**src/rtl/irq_ctrl.sv**
```systemverilog
// Interrupt controller beside the 5-stage pipeline: synchronises async lines, latches rising
// edges as pending, picks the lowest-index unmasked line, and nests via a return stack.
// Entry and eret each produce a one-cycle redirect pulse with the target address.
module irq_ctrl #(
  parameter int unsigned NUM_IRQ    = 4,
  parameter int unsigned NEST_DEPTH = 2,
  parameter logic [31:0] VEC_BASE   = 32'h00003024,
  parameter logic [31:0] VEC_STRIDE = 32'h000000a4,
  localparam int unsigned ID_W      = $clog2(NUM_IRQ),
  localparam int unsigned LVL_W     = $clog2(NEST_DEPTH + 1)
) (
  input  logic               clk,
  input  logic               clr,
  input  logic [NUM_IRQ-1:0] irq,
  input  logic               eret,
  input  logic [31:0]        ret_pc,
  input  logic               mask_we,
  input  logic [NUM_IRQ-1:0] mask_wdata,
  output logic               int_req,
  output logic [31:0]        int_addr,
  output logic               eret_req,
  output logic [31:0]        eret_addr,
  output logic               cur_valid,
  output logic [ID_W-1:0]    cur_irq,
  output logic [LVL_W-1:0]   level,
  output logic [NUM_IRQ-1:0] pending,
  output logic [NUM_IRQ-1:0] mask
);

  // Stack is sized to the full level index range so the level counter indexes it exactly.
  localparam int unsigned      StkN   = 1 << LVL_W;
  localparam logic [LVL_W-1:0] MaxLvl = LVL_W'(NEST_DEPTH);

  typedef enum logic [1:0] {StRun, StTake, StRet, StHold} state_e;

  state_e             state_q;
  logic [NUM_IRQ-1:0] s1_q, s2_q, s3_q;
  logic [NUM_IRQ-1:0] rise, elig, pending_d;
  logic               win_vld;
  logic [ID_W-1:0]    win_id;
  logic               take, ret;
  logic [ID_W-1:0]    stk_id [StkN];
  logic [31:0]        stk_pc [StkN];

  assign cur_valid = (level != '0);

  // Edge detect, priority pick and take/return decisions.
  always_comb begin
    rise    = s2_q & ~s3_q;
    elig    = pending & ~mask;
    win_vld = 1'b0;
    win_id  = '0;
    for (int i = 0; i < NUM_IRQ; i++) begin
      if (elig[i] && !win_vld) begin
        win_vld = 1'b1;
        win_id  = ID_W'(i);
      end
    end
    ret  = (state_q == StRun) && eret && (level != '0);
    // eret has priority over a simultaneous take; the interrupt is retried after HOLD.
    take = (state_q == StRun) && !eret && win_vld &&
           ((level == '0) || ((level < MaxLvl) && (win_id < cur_irq)));
    pending_d = pending;
    if (take) pending_d[win_id] = 1'b0;
    // A new edge on the line being taken re-pends it.
    pending_d = pending_d | rise;
  end

  // Synchronisers, pending latch and mask register.
  always_ff @(posedge clk or posedge clr) begin
    if (clr) begin
      s1_q    <= '0;
      s2_q    <= '0;
      s3_q    <= '0;
      pending <= '0;
      mask    <= '0;
    end else begin
      s1_q    <= irq;
      s2_q    <= s1_q;
      s3_q    <= s2_q;
      pending <= pending_d;
      if (mask_we) mask <= mask_wdata;
    end
  end

  // Sequencing FSM with registered redirect pulses, nesting level and return stack.
  always_ff @(posedge clk or posedge clr) begin
    if (clr) begin
      state_q   <= StRun;
      int_req   <= 1'b0;
      int_addr  <= '0;
      eret_req  <= 1'b0;
      eret_addr <= '0;
      level     <= '0;
      cur_irq   <= '0;
      for (int i = 0; i < StkN; i++) begin
        stk_id[i] <= '0;
        stk_pc[i] <= '0;
      end
    end else begin
      int_req  <= 1'b0;
      eret_req <= 1'b0;
      unique case (state_q)
        StRun: begin
          if (ret) begin
            state_q   <= StRet;
            eret_req  <= 1'b1;
            eret_addr <= stk_pc[level - LVL_W'(1)];
            level     <= level - LVL_W'(1);
            cur_irq   <= (level > LVL_W'(1)) ? stk_id[level - LVL_W'(2)] : '0;
          end else if (take) begin
            state_q       <= StTake;
            int_req       <= 1'b1;
            int_addr      <= VEC_BASE + 32'(win_id) * VEC_STRIDE;
            stk_id[level] <= win_id;
            stk_pc[level] <= ret_pc;
            level         <= level + LVL_W'(1);
            cur_irq       <= win_id;
          end
        end
        StTake, StRet: state_q <= StHold;
        StHold:        state_q <= StRun;
        default:       state_q <= StRun;
      endcase
    end
  end

endmodule

```
**config.mk**
```make
export PLATFORM = ihp-sg13g2
export DESIGN_NAME = irq_ctrl
export DESIGN_NICKNAME = d
export VERILOG_FILES = /design/src/rtl/irq_ctrl.sv
export SDC_FILE = /design/constraint.sdc
export NUM_CORES = 1
export LEC_CHECK = 0
export BUFFER_PORTS_ARGS = -buffer_cell sg13g2_buf_2
export CAP_MARGIN = 10
export CORE_MARGIN = 35
export CORE_UTILIZATION = 57
export CTS_BUF_LIST = sg13g2_buf_4 sg13g2_buf_8
export DETAILED_ROUTE_END_ITERATION = 10
export PLACE_DENSITY = 0.95
export SLEW_MARGIN = 20
export SYNTH_ARGS = -nofsm -noshare
export SYNTH_HDL_FRONTEND = slang
export SYNTH_SLANG_ARGS = --single-unit
```
**constraint.sdc**
```tcl
create_clock -name clk -period 6.4 [get_ports clk]
set_input_delay 0.64 -clock clk [delete_from_list [all_inputs] [get_ports clk]]
set_output_delay 0.64 -clock clk [all_outputs]
set_load 0.01 [all_outputs]
```
==> out/qor.txt, run 1 <==
Mapped Cells - 457
Unrepaired setup endpoints after global routing - false
Remaining DRCs - 0
Post-CTS Resized - 0
Detailed Place HPWL - 16200 µm
Post-CTS Setup Inserts - 0
Fraction of layout cells with a size suffix above 1 - 0.242
Number of global-route vias before repair - 4294
Skew-Pair Late Insertion Delay - 0.43 ns
Max-fanout violation count - 1
Yosys reg bits - 134
Clk root buf - buf_4
Hold Vio Cnt, Final - 0
Seq/Total Area, Yosys - 0.648
Routed len/inst - 33.8 µm
Routability Congestion - 0.542
GRT Metal2 Usage - 0.178
Post-Route Skew - 0.0180 ns
Syn. warnings - 1
Buf/Inv on CP - 5
Relative slew slack - 0.857
Top Family by Delay on Critical Path - buffers and inverters
Worst Hold Depth - 0
Hold_sp - s1_q[1]$_DFF_PP0_
Min Clock Period, post-route - 2.11 ns
First DRT Iteration DRCs - 233
Post-CTS Hold Buffers - 0
Register-to-Register Path Depth - 9
Synth Flop Type - dfrbpq_1
Slowest cell on crit path - nor2b_1
Crit end category - flop
Failing checks - fanout limit
Worst R2R Setup Slack - 4.29 ns
Ranking of synthesized cells by area - dfrbpq_1, mux2_1, a22oi_1
Crit path top cell by count - buf_1
Metal4 Resource Use GR - 0.00270
Yosys cell types - 27
Leakage power - 415 nW
Layout area overhead - 18.3%
CP required - 6.70 ns
Status - complete, but fails checks
Vias - 4013
Maximum ir drop on the vdd rail - 2700 µV
Total clock sinks - 134
Mapped Avg Cell Area - 22.2 µm²
Setup TNS Final - 0 ns
Hold WS - 0.187 ns
Pre-antenna DRT Iters - 4
Tcrit/Tclk final - 0.329
Inserted Clock Buffers - 49
Reg-to-reg endpoint - stk_pc[77]$_DFFE_PP0P_
Hold Path End - s2_q[1]$_DFF_PP0_
Max-slew violation count - 0
Critical path's largest stage delay - 0.30 ns
Metal3 GRT Util - 0.0997
Tapcell count - 0
Clock Pin Slew Worst Setup and Hold Paths - 0.04 ns
Pwr dens - 241 nW/µm²
Commonest cells in the netlist - dfrbpq_1, mux2_1, nor2_1
Grt ovf - 0
Yosys top cell area share - 0.648
Pin count of the biggest net entering global routing - 17
Most common cell in the netlist - dfrbpq_1
Initial antenna violation count - 0
Final Setup Violations - 0
Fillers - 693
Slew @ Worst Pin - 0.360 ns
IO Port Bufs - 100
Antenna Cells - 0
Effective utilization at floorplan - 0.592
DIE AREA - 41300 µm²
Top Ports - 123
R2R Path Start - level[0]$_DFFE_PP0P_
Final net count - 672
Final core utilization - 0.701
Placeable Area - 17100 µm²
FP Rows - 34
First-pass GRT wire length - 32000 µm
H-tree levels - 5
Worst path arrival time - 2.41 ns
Post-Route WL - 21400 µm
Post-Syn Area - 10100 µm²
ANT nets after route - 0
GRT Total Usage - 0.0680
Max_cap viols - 0
CTS Buffer Depth - 3
GRT busiest layer - Metal2
CTS tree - built
Die width - 203 µm
Area leader, netlist - dfrbpq_1
Die Ht - 203 µm
Hold WC Path Type - reg2reg
Crit-path max FO - 8
Fmax - 0.474 GHz
Setup Crit Path Kind - reg2reg
Critical path launch point type - flop
CP Cell Sequence - buf_1 -> nor2b_1 -> inv_1 -> nor4_1 -> nand4_1 -> buf_1 -> buf_1 -> buf_1 -> mux2_1
Post-DR vias/cell - 6.35
==> area by class of cell <==
class	count	area [µm²]	share of cell area
sequential	134	6560	0.548
multi-input combinational	254	3000	0.250
timing repair buffer	151	1280	0.107
clock buffer	49	856	0.0715
tie	22	160	0.0133
inverter	16	88.9	0.00742
clock inverter	6	32.7	0.00273
==> flip-flops by register name, summed over array words and instances, names as in the netlist <==
register   count
stk_pc        64
eret_addr     32
stk_id         4
cur_irq        2
s3_q           4
s1_q           4
int_addr       6
state_q        2
pending        4
int_req        1
level          2
eret_req       1
mask           4
s2_q           4
==> metal layers <==
layer / share of wire / wire length (µm)
Metal2: 0.56 / 11900
Metal3: 0.41 / 8780
Metal4: 0.034 / 717
Metal5: 0.000047 / 1
==> worst reg2reg max path: cells and delay by family (launching register included) <==
kind | cells | stage delay [ns]
buffers and inverters | 5 | 0.92
and+or+nand+nor | 3 | 0.69
DFF | 1 | 0.20
muxes | 1 | 0.19
==> per-stage QoR <==
| step | instance area [µm²] | worst slack (ns) | cells | power, W |
|---|---|---|---|---|
| after floorplan | 10300 | 3.26 | 478 | 0.00205 |
| after global routing | 12000 | 4.20 | 632 | 0.00300 |
| after global placement | 11100 | 4.36 | 577 | 0.00224 |
| after detailed placement | 11100 | 4.25 | 577 | 0.00228 |
| after CTS | 12000 | 4.33 | 632 | 0.00289 |
| final | 12000 | 4.29 | 632 | 0.00288 |
==> worst max-delay path by stage <==
stage                    startpoint                   endpoint  slack (ns)  cells past startpoint
2_1_floorplan                   clr     cur_irq[0]$_DFFE_PP0P_        3.26                      1
6_report       level[0]$_DFFE_PP0P_     stk_pc[77]$_DFFE_PP0P_        4.29                      9
5_1_grt        level[0]$_DFFE_PP0P_     stk_pc[84]$_DFFE_PP0P_        4.20                      9
3_3_place_gp                   eret     stk_pc[77]$_DFFE_PP0P_        4.36                      7
3_5_place_dp                   eret  eret_addr[18]$_DFFE_PP0P_        4.25                     10
4_1_cts        level[0]$_DFFE_PP0P_     stk_pc[77]$_DFFE_PP0P_        4.33                      9
==> placed cells by master, fill, tap and decap left out <==
cell	netlist	layout
a21o_1	2	2
a21oi_1	36	36
a221oi_1	3	3
a22oi_1	36	36
and2_1	2	2
and4_1	1	1
buf_1	40	51
buf_2	7	100
buf_4	1	33
buf_8	4	16
dfrbpq_1	134	134
inv_1	15	21
inv_2	1	1
mux2_1	74	74
nand2_1	11	11
nand2b_1	6	6
nand3_1	2	2
nand4_1	1	1
nor2_1	41	41
nor2b_1	6	6
nor2b_2	2	2
nor3_1	6	6
nor4_1	2	2
nor4_2	1	1
o21ai_1	19	19
or2_1	3	3
tielo	1	22
==> power by group <==
group,total (W),internal (W),switching [W]
sequential,0.00170,0.00158,0.000120
clock,0.000611,0.000373,0.000237
combinational,0.000567,0.000275,0.000292
==> kinds of logic (layout without fill, tap and decap cells) <==
logic type             after synthesis  after routing  share of synthesized area
other                                1             22                   0.000717
and+or+nand+nor                     84             84                     0.0690
AOI/OAI and AO/OA                   96             96                     0.0947
muxes                               74             74                      0.133
DFF                                134            134                      0.648
buffers and inverters               68            222                     0.0545
No activity file was read; power rests on OpenSTA's default activity.
==> run 2: changes to the inputs <==
Settings changed: CORE_UTILIZATION 57 to 53, PLACE_DENSITY 0.95 to 0.91.
Clock period 6.4 ns to 2 ns, I/O delays scaled along.
==> out/qor.txt, run 2 (synthesis results as in run 1) <==
Seq pwr share - 0.585
Status - complete, but fails checks
Share of total power in combinational logic - 0.206
Commonest non-fill, non-tap cell in the layout - dfrbpq_1
Total clock sinks - 134
IO Port Bufs - 100
Sw frac - 0.226
Routed len/inst - 33.4 µm
First DRT Iteration DRCs - 280
DIE AREA - 43400 µm²
First-pass GRT wire length - 33900 µm
Pre-antenna DRT Iters - 4
Final core utilization - 0.702
Maximum ir drop on the vdd rail - 7550 µV
FP Rows - 35
Clock share of power - 0.210
Effective utilization at floorplan - 0.556
Initial antenna violation count - 0
Commonest non-fill, non-tap cells in the layout - dfrbpq_1, buf_2, mux2_1, buf_1, dlygate4sd3_1
Final Setup Violations - 0
Inserted Clock Buffers - 49
Max-slew violation count - 0
Tcrit/Tclk final - 0.846
Number of global-route vias before repair - 4565
CTS tree - built
Multi-input gate area - 3000 µm²
Max FFs per register - 64
Failing checks - fanout limit
Post-DR vias/cell - 6.38
Max-fanout violation count - 1
Max_cap viols - 0
Routability Congestion - 0.537
Antenna Cells - 0
Top Ports - 123
Largest registers - stk_pc (64), eret_addr (32), int_addr (6)
Remaining DRCs - 0
CP required - 2.31 ns
Sequential cell area - 6560 µm²
Top reg by flops - stk_pc
Internal power - 0.00722 W
Setup Crit Path Kind - reg2reg
ANT nets after route - 0
Clock Pin Slew Worst Setup and Hold Paths - 0.04 ns
Fmax - 0.591 GHz
Final net count - 723
Hold Vio Cnt, Final - 0
Die Ht - 208 µm
Routed wl Metal4 - 751 µm
Clk root buf - buf_4
Relative slew slack - 0.808
Post-CTS Setup Inserts - 0
Critical path launch point type - flop
Placeable Area - 18200 µm²
Setup TNS Final - 0 ns
Pin count of the biggest net entering global routing - 17
Die width - 208 µm
Wl on Metal2 - 12500 µm
Vias - 4355
Skew-Pair Late Insertion Delay - 0.43 ns
DR WL Metal3 - 9570 µm
Tapcell count - 0
Post-Route Skew - 0.0114 ns
Grt ovf - 0
Pwr dens - 729 nW/µm²
H-tree levels - 5
Leakage power - 454 nW
GRT Total Usage - 0.0693
Fraction of layout cells with a size suffix above 1 - 0.240
Layout area overhead - 26.4%
Crit end category - flop
Detailed Place HPWL - 16500 µm
Fillers - 732
CTS Buffer Depth - 3
Switching pwr - 0.00211 W
Crit-path max FO - 8
Worst path arrival time - 2.00 ns
Slew @ Worst Pin - 0.480 ns
Hold WC Path Type - in2async
Min Clock Period, post-route - 1.69 ns
Unrepaired setup endpoints after global routing - false
Post-Route WL - 22800 µm
-- run 2: changes by cell type in the layout (fill, tap and decap cells not counted), sizes merged --
| cell | previous run | this run |
|---|---|---|
| buf | 200 | 207 |
| dlygate4sd3 | 0 | 44 |
-- run 2: metrics by stage --
| step | cell area, µm² | instances | setup slack, ns | hold slack, ns | total power (W) |
|---|---|---|---|---|---|
| after global placement | 11200 | 584 | 0.488 | 0.184 | 0.00722 |
| after CTS | 12800 | 683 | 0.378 | 0.0191 | 0.00935 |
| final | 12800 | 683 | 0.308 | 0.0385 | 0.00933 |
| after global routing | 12800 | 683 | 0.229 | 0.00857 | 0.00975 |
| after floorplan | 10300 | 478 | 0.421 | 0.184 | 0.00653 |
| after detailed placement | 11200 | 584 | 0.408 | 0.186 | 0.00733 |
-- run 2: critical path, stage by stage, from the launching register on --
cell and delay, ns:
dfrbpq_1 0.22, nand2b_1 0.18, a221oi_1 0.26, nand2_1 0.15, nand4_1 0.08, buf_1 0.20, buf_1 0.27, mux2_1 0.22
-- run 2: power groups by stage --
stage	Sequential, W	Clock, W	Combinational (W)
detailed placement	0.00549	0	0.00184
floorplan	0.00547	0	0.00106
global route	0.00554	0.00210	0.00212
finish	0.00546	0.00196	0.00192
CTS	0.00546	0.00196	0.00194
global placement	0.00544	0	0.00178
-- run 2: path summary, 6_finish.rpt --
check,start,to,slack [ns],cells after the start
max in group asynchronous,clr,stk_pc[77]$_DFFE_PP0P_,1.32,5
max,mask[2]$_DFFE_PP0P_,stk_pc[71]$_DFFE_PP0P_,0.31,7
min reg2reg,s1_q[2]$_DFF_PP0_,s2_q[2]$_DFF_PP0_,0.19,0
min,clr,stk_pc[115]$_DFFE_PP0P_,0.04,2
max reg2reg,mask[2]$_DFFE_PP0P_,stk_pc[71]$_DFFE_PP0P_,0.31,7
min in group clk,mask_we,mask[3]$_DFFE_PP0P_,0.04,2
-- run 2: final cells by class --
cell class	instances	area share
sequential	134	0.513
multi-input combinational	254	0.234
timing repair buffer	202	0.164
clock buffer	49	0.0669
tie	22	0.0125
inverter	16	0.00709
clock inverter	6	0.00255
-- run 2: metal layers --
| layer | GRT usage | vias to the layer above | part of all wire |
|---|---|---|---|
| Metal5 | 0 | - | 0 |
| Metal3 | 0.103 | 147 | 0.42 |
| Metal4 | 0 | 0 | 0.033 |
| Metal2 | 0.182 | 2097 | 0.55 |
| Metal1 | - | 2111 | - |
-- run 2: timing repair --
| item | 4_1_cts | 5_1_grt |
|---|---|---|
| endpoints found under the hold margin | 71 | 0 |
| hold buffers | 44 | 0 |
| gates resized for setup | 0 | 0 |
==> run 3: changes to the inputs <==
Clock period 2 ns to 1.6 ns, I/O delays scaled along.
==> out/qor.txt, run 3 (synthesis results as in run 1) <==
Tapcell count - 0
Critical path launch point type - flop
Worst Setup Slack, final - -0.0120 ns
Hold WC Path Type - reg2reg
Routability Congestion - 0.538
Slowest cell on crit path - nor3_1
Fillers - 696
Fraction of layout cells with a size suffix above 1 - 0.243
Top reg by flops - stk_pc
Final net count - 741
Crit end category - flop
Max-slew violation count - 0
Skew-Pair Late Insertion Delay - 0.43 ns
Min Clock Period, post-route - 1.61 ns
Failing checks - fanout limit, setup timing
Die width - 208 µm
Setup Crit Path Kind - reg2reg
Hold WS - 0.182 ns
CTS Buffer Depth - 3
CP Cell Sequence - nor2b_1 -> nor4_2 -> nor3_1 -> nand2_1 -> a21o_2 -> inv_2 -> buf_2 -> o21ai_1
Inserted Clock Buffers - 49
Leakage power - 447 nW
Worst path arrival time - 1.92 ns
Hold Vio Cnt, Final - 0
Top Ports - 123
Antenna Cells - 0
Initial antenna violation count - 0
Buf/Inv on CP - 2
DP Worst Slack - 0.117 ns
CP required - 1.91 ns
Max-fanout violation count - 1
Slew @ Worst Pin - 0.290 ns
Effective utilization at floorplan - 0.556
Remaining DRCs - 0
Critical path's largest stage delay - 0.25 ns
ANT nets after route - 0
IO Port Bufs - 100
Sequential cell area - 6570 µm²
Post-Route Skew - 0.0149 ns
First-pass GRT wire length - 35100 µm
Vias - 4527
Commonest non-fill, non-tap cells in the layout - dfrbpq_1, buf_2, mux2_1, buf_1, dlygate4sd3_1
Pwr dens - 911 nW/µm²
Crit-path max FO - 7
Detailed Place HPWL - 16800 µm
Fmax - 0.620 GHz
GRT Total Usage - 0.0727
Multi-input gate area - 3010 µm²
Max_cap viols - 0
Status - complete, but fails checks
Grt ovf - 0
FP Rows - 35
Clk root buf - buf_4
Pre-antenna DRT Iters - 5
Post-DR vias/cell - 6.46
Post-Route WL - 24600 µm
H-tree levels - 5
DIE AREA - 43400 µm²
CTS tree - built
Routed len/inst - 35.1 µm
Largest registers - stk_pc (64), eret_addr (32), int_addr (6)
Number of global-route vias before repair - 4614
Maximum ir drop on the vdd rail - 9660 µV
Pin count of the biggest net entering global routing - 17
Total clock sinks - 134
Commonest non-fill, non-tap cell in the layout - dfrbpq_1
Die Ht - 208 µm
Layout area overhead - 28.2%
Clock Pin Slew Worst Setup and Hold Paths - 0.04 ns
Placeable Area - 18200 µm²
Max FFs per register - 64
Final Setup Violations - 2
First DRT Iteration DRCs - 267
Top Family by Delay on Critical Path - simple AND/OR/NAND/NOR gates
Relative slew slack - 0.884
Tcrit/Tclk final - 1.01
==> run 3: changes by cell type in the layout (fill, tap and decap cells not counted), sizes merged <==
| cell | change |
|---|---|
| dlygate4sd3 | +4 |
| buf | +14 |
==> run 3: final cells by class <==
| class | count | area share |
|---|---|---|
| clock buffer | 49 | 0.0660 |
| clock inverter | 6 | 0.00252 |
| inverter | 16 | 0.00699 |
| multi-input combinational | 254 | 0.232 |
| sequential | 134 | 0.506 |
| tie | 22 | 0.0123 |
| timing repair buffer | 220 | 0.174 |
==> run 3: routing by layer <==
metal / wire length (µm) / track usage
Metal5: 49 / 0
Metal4: 1110 / 0.000204
Metal3: 10200 / 0.106
Metal2: 13200 / 0.194
==> run 3: path summary, 6_finish.rpt <==
path / start / to / slack, ns / depth (start not counted)
setup / recovery: pending[1]$_DFF_PP0_ / pending[2]$_DFF_PP0_ / -0.01 / 8
hold / removal: s1_q[3]$_DFF_PP0_ / s2_q[3]$_DFF_PP0_ / 0.18 / 0
setup reg to reg: pending[1]$_DFF_PP0_ / pending[2]$_DFF_PP0_ / -0.01 / 8
hold reg to reg: s1_q[3]$_DFF_PP0_ / s2_q[3]$_DFF_PP0_ / 0.18 / 0
max in group asynchronous: clr / stk_pc[94]$_DFFE_PP0P_ / 0.68 / 5
min in group asynchronous: clr / eret_addr[19]$_DFFE_PP0P_ / 0.39 / 3
==> run 3: what timing repair did <==
action	CTS	global route
resized for setup	0	7
endpoints found under the hold margin	73	2
hold buffers	47	1
endpoints found under the setup margin	0	74
setup buffers	0	8
==> run 3: where the power goes <==
part	switching [W]	internal [W]
clock network	0.000986	0.00149
logic	0.00128	0.00120
registers	0.000517	0.00634
total	0.00279	0.00904
==> run 3: per-stage QoR <==
| step | cell area [µm²] | util | TNS (ns) | power, W | instances |
|---|---|---|---|---|---|
| 2_1_floorplan | 10300 | - | 0 | 0.00816 | 478 |
| 3_3_place_gp | 11200 | 0.616 | 0 | 0.00901 | 590 |
| 4_1_cts | 12900 | 0.707 | 0 | 0.0117 | 692 |
| 6_report | 13000 | 0.712 | -0.0120 | 0.0118 | 701 |
| 5_1_grt | 13000 | 0.712 | -0.470 | 0.0123 | 701 |
| 3_5_place_dp | 11200 | 0.616 | 0 | 0.00918 | 590 |
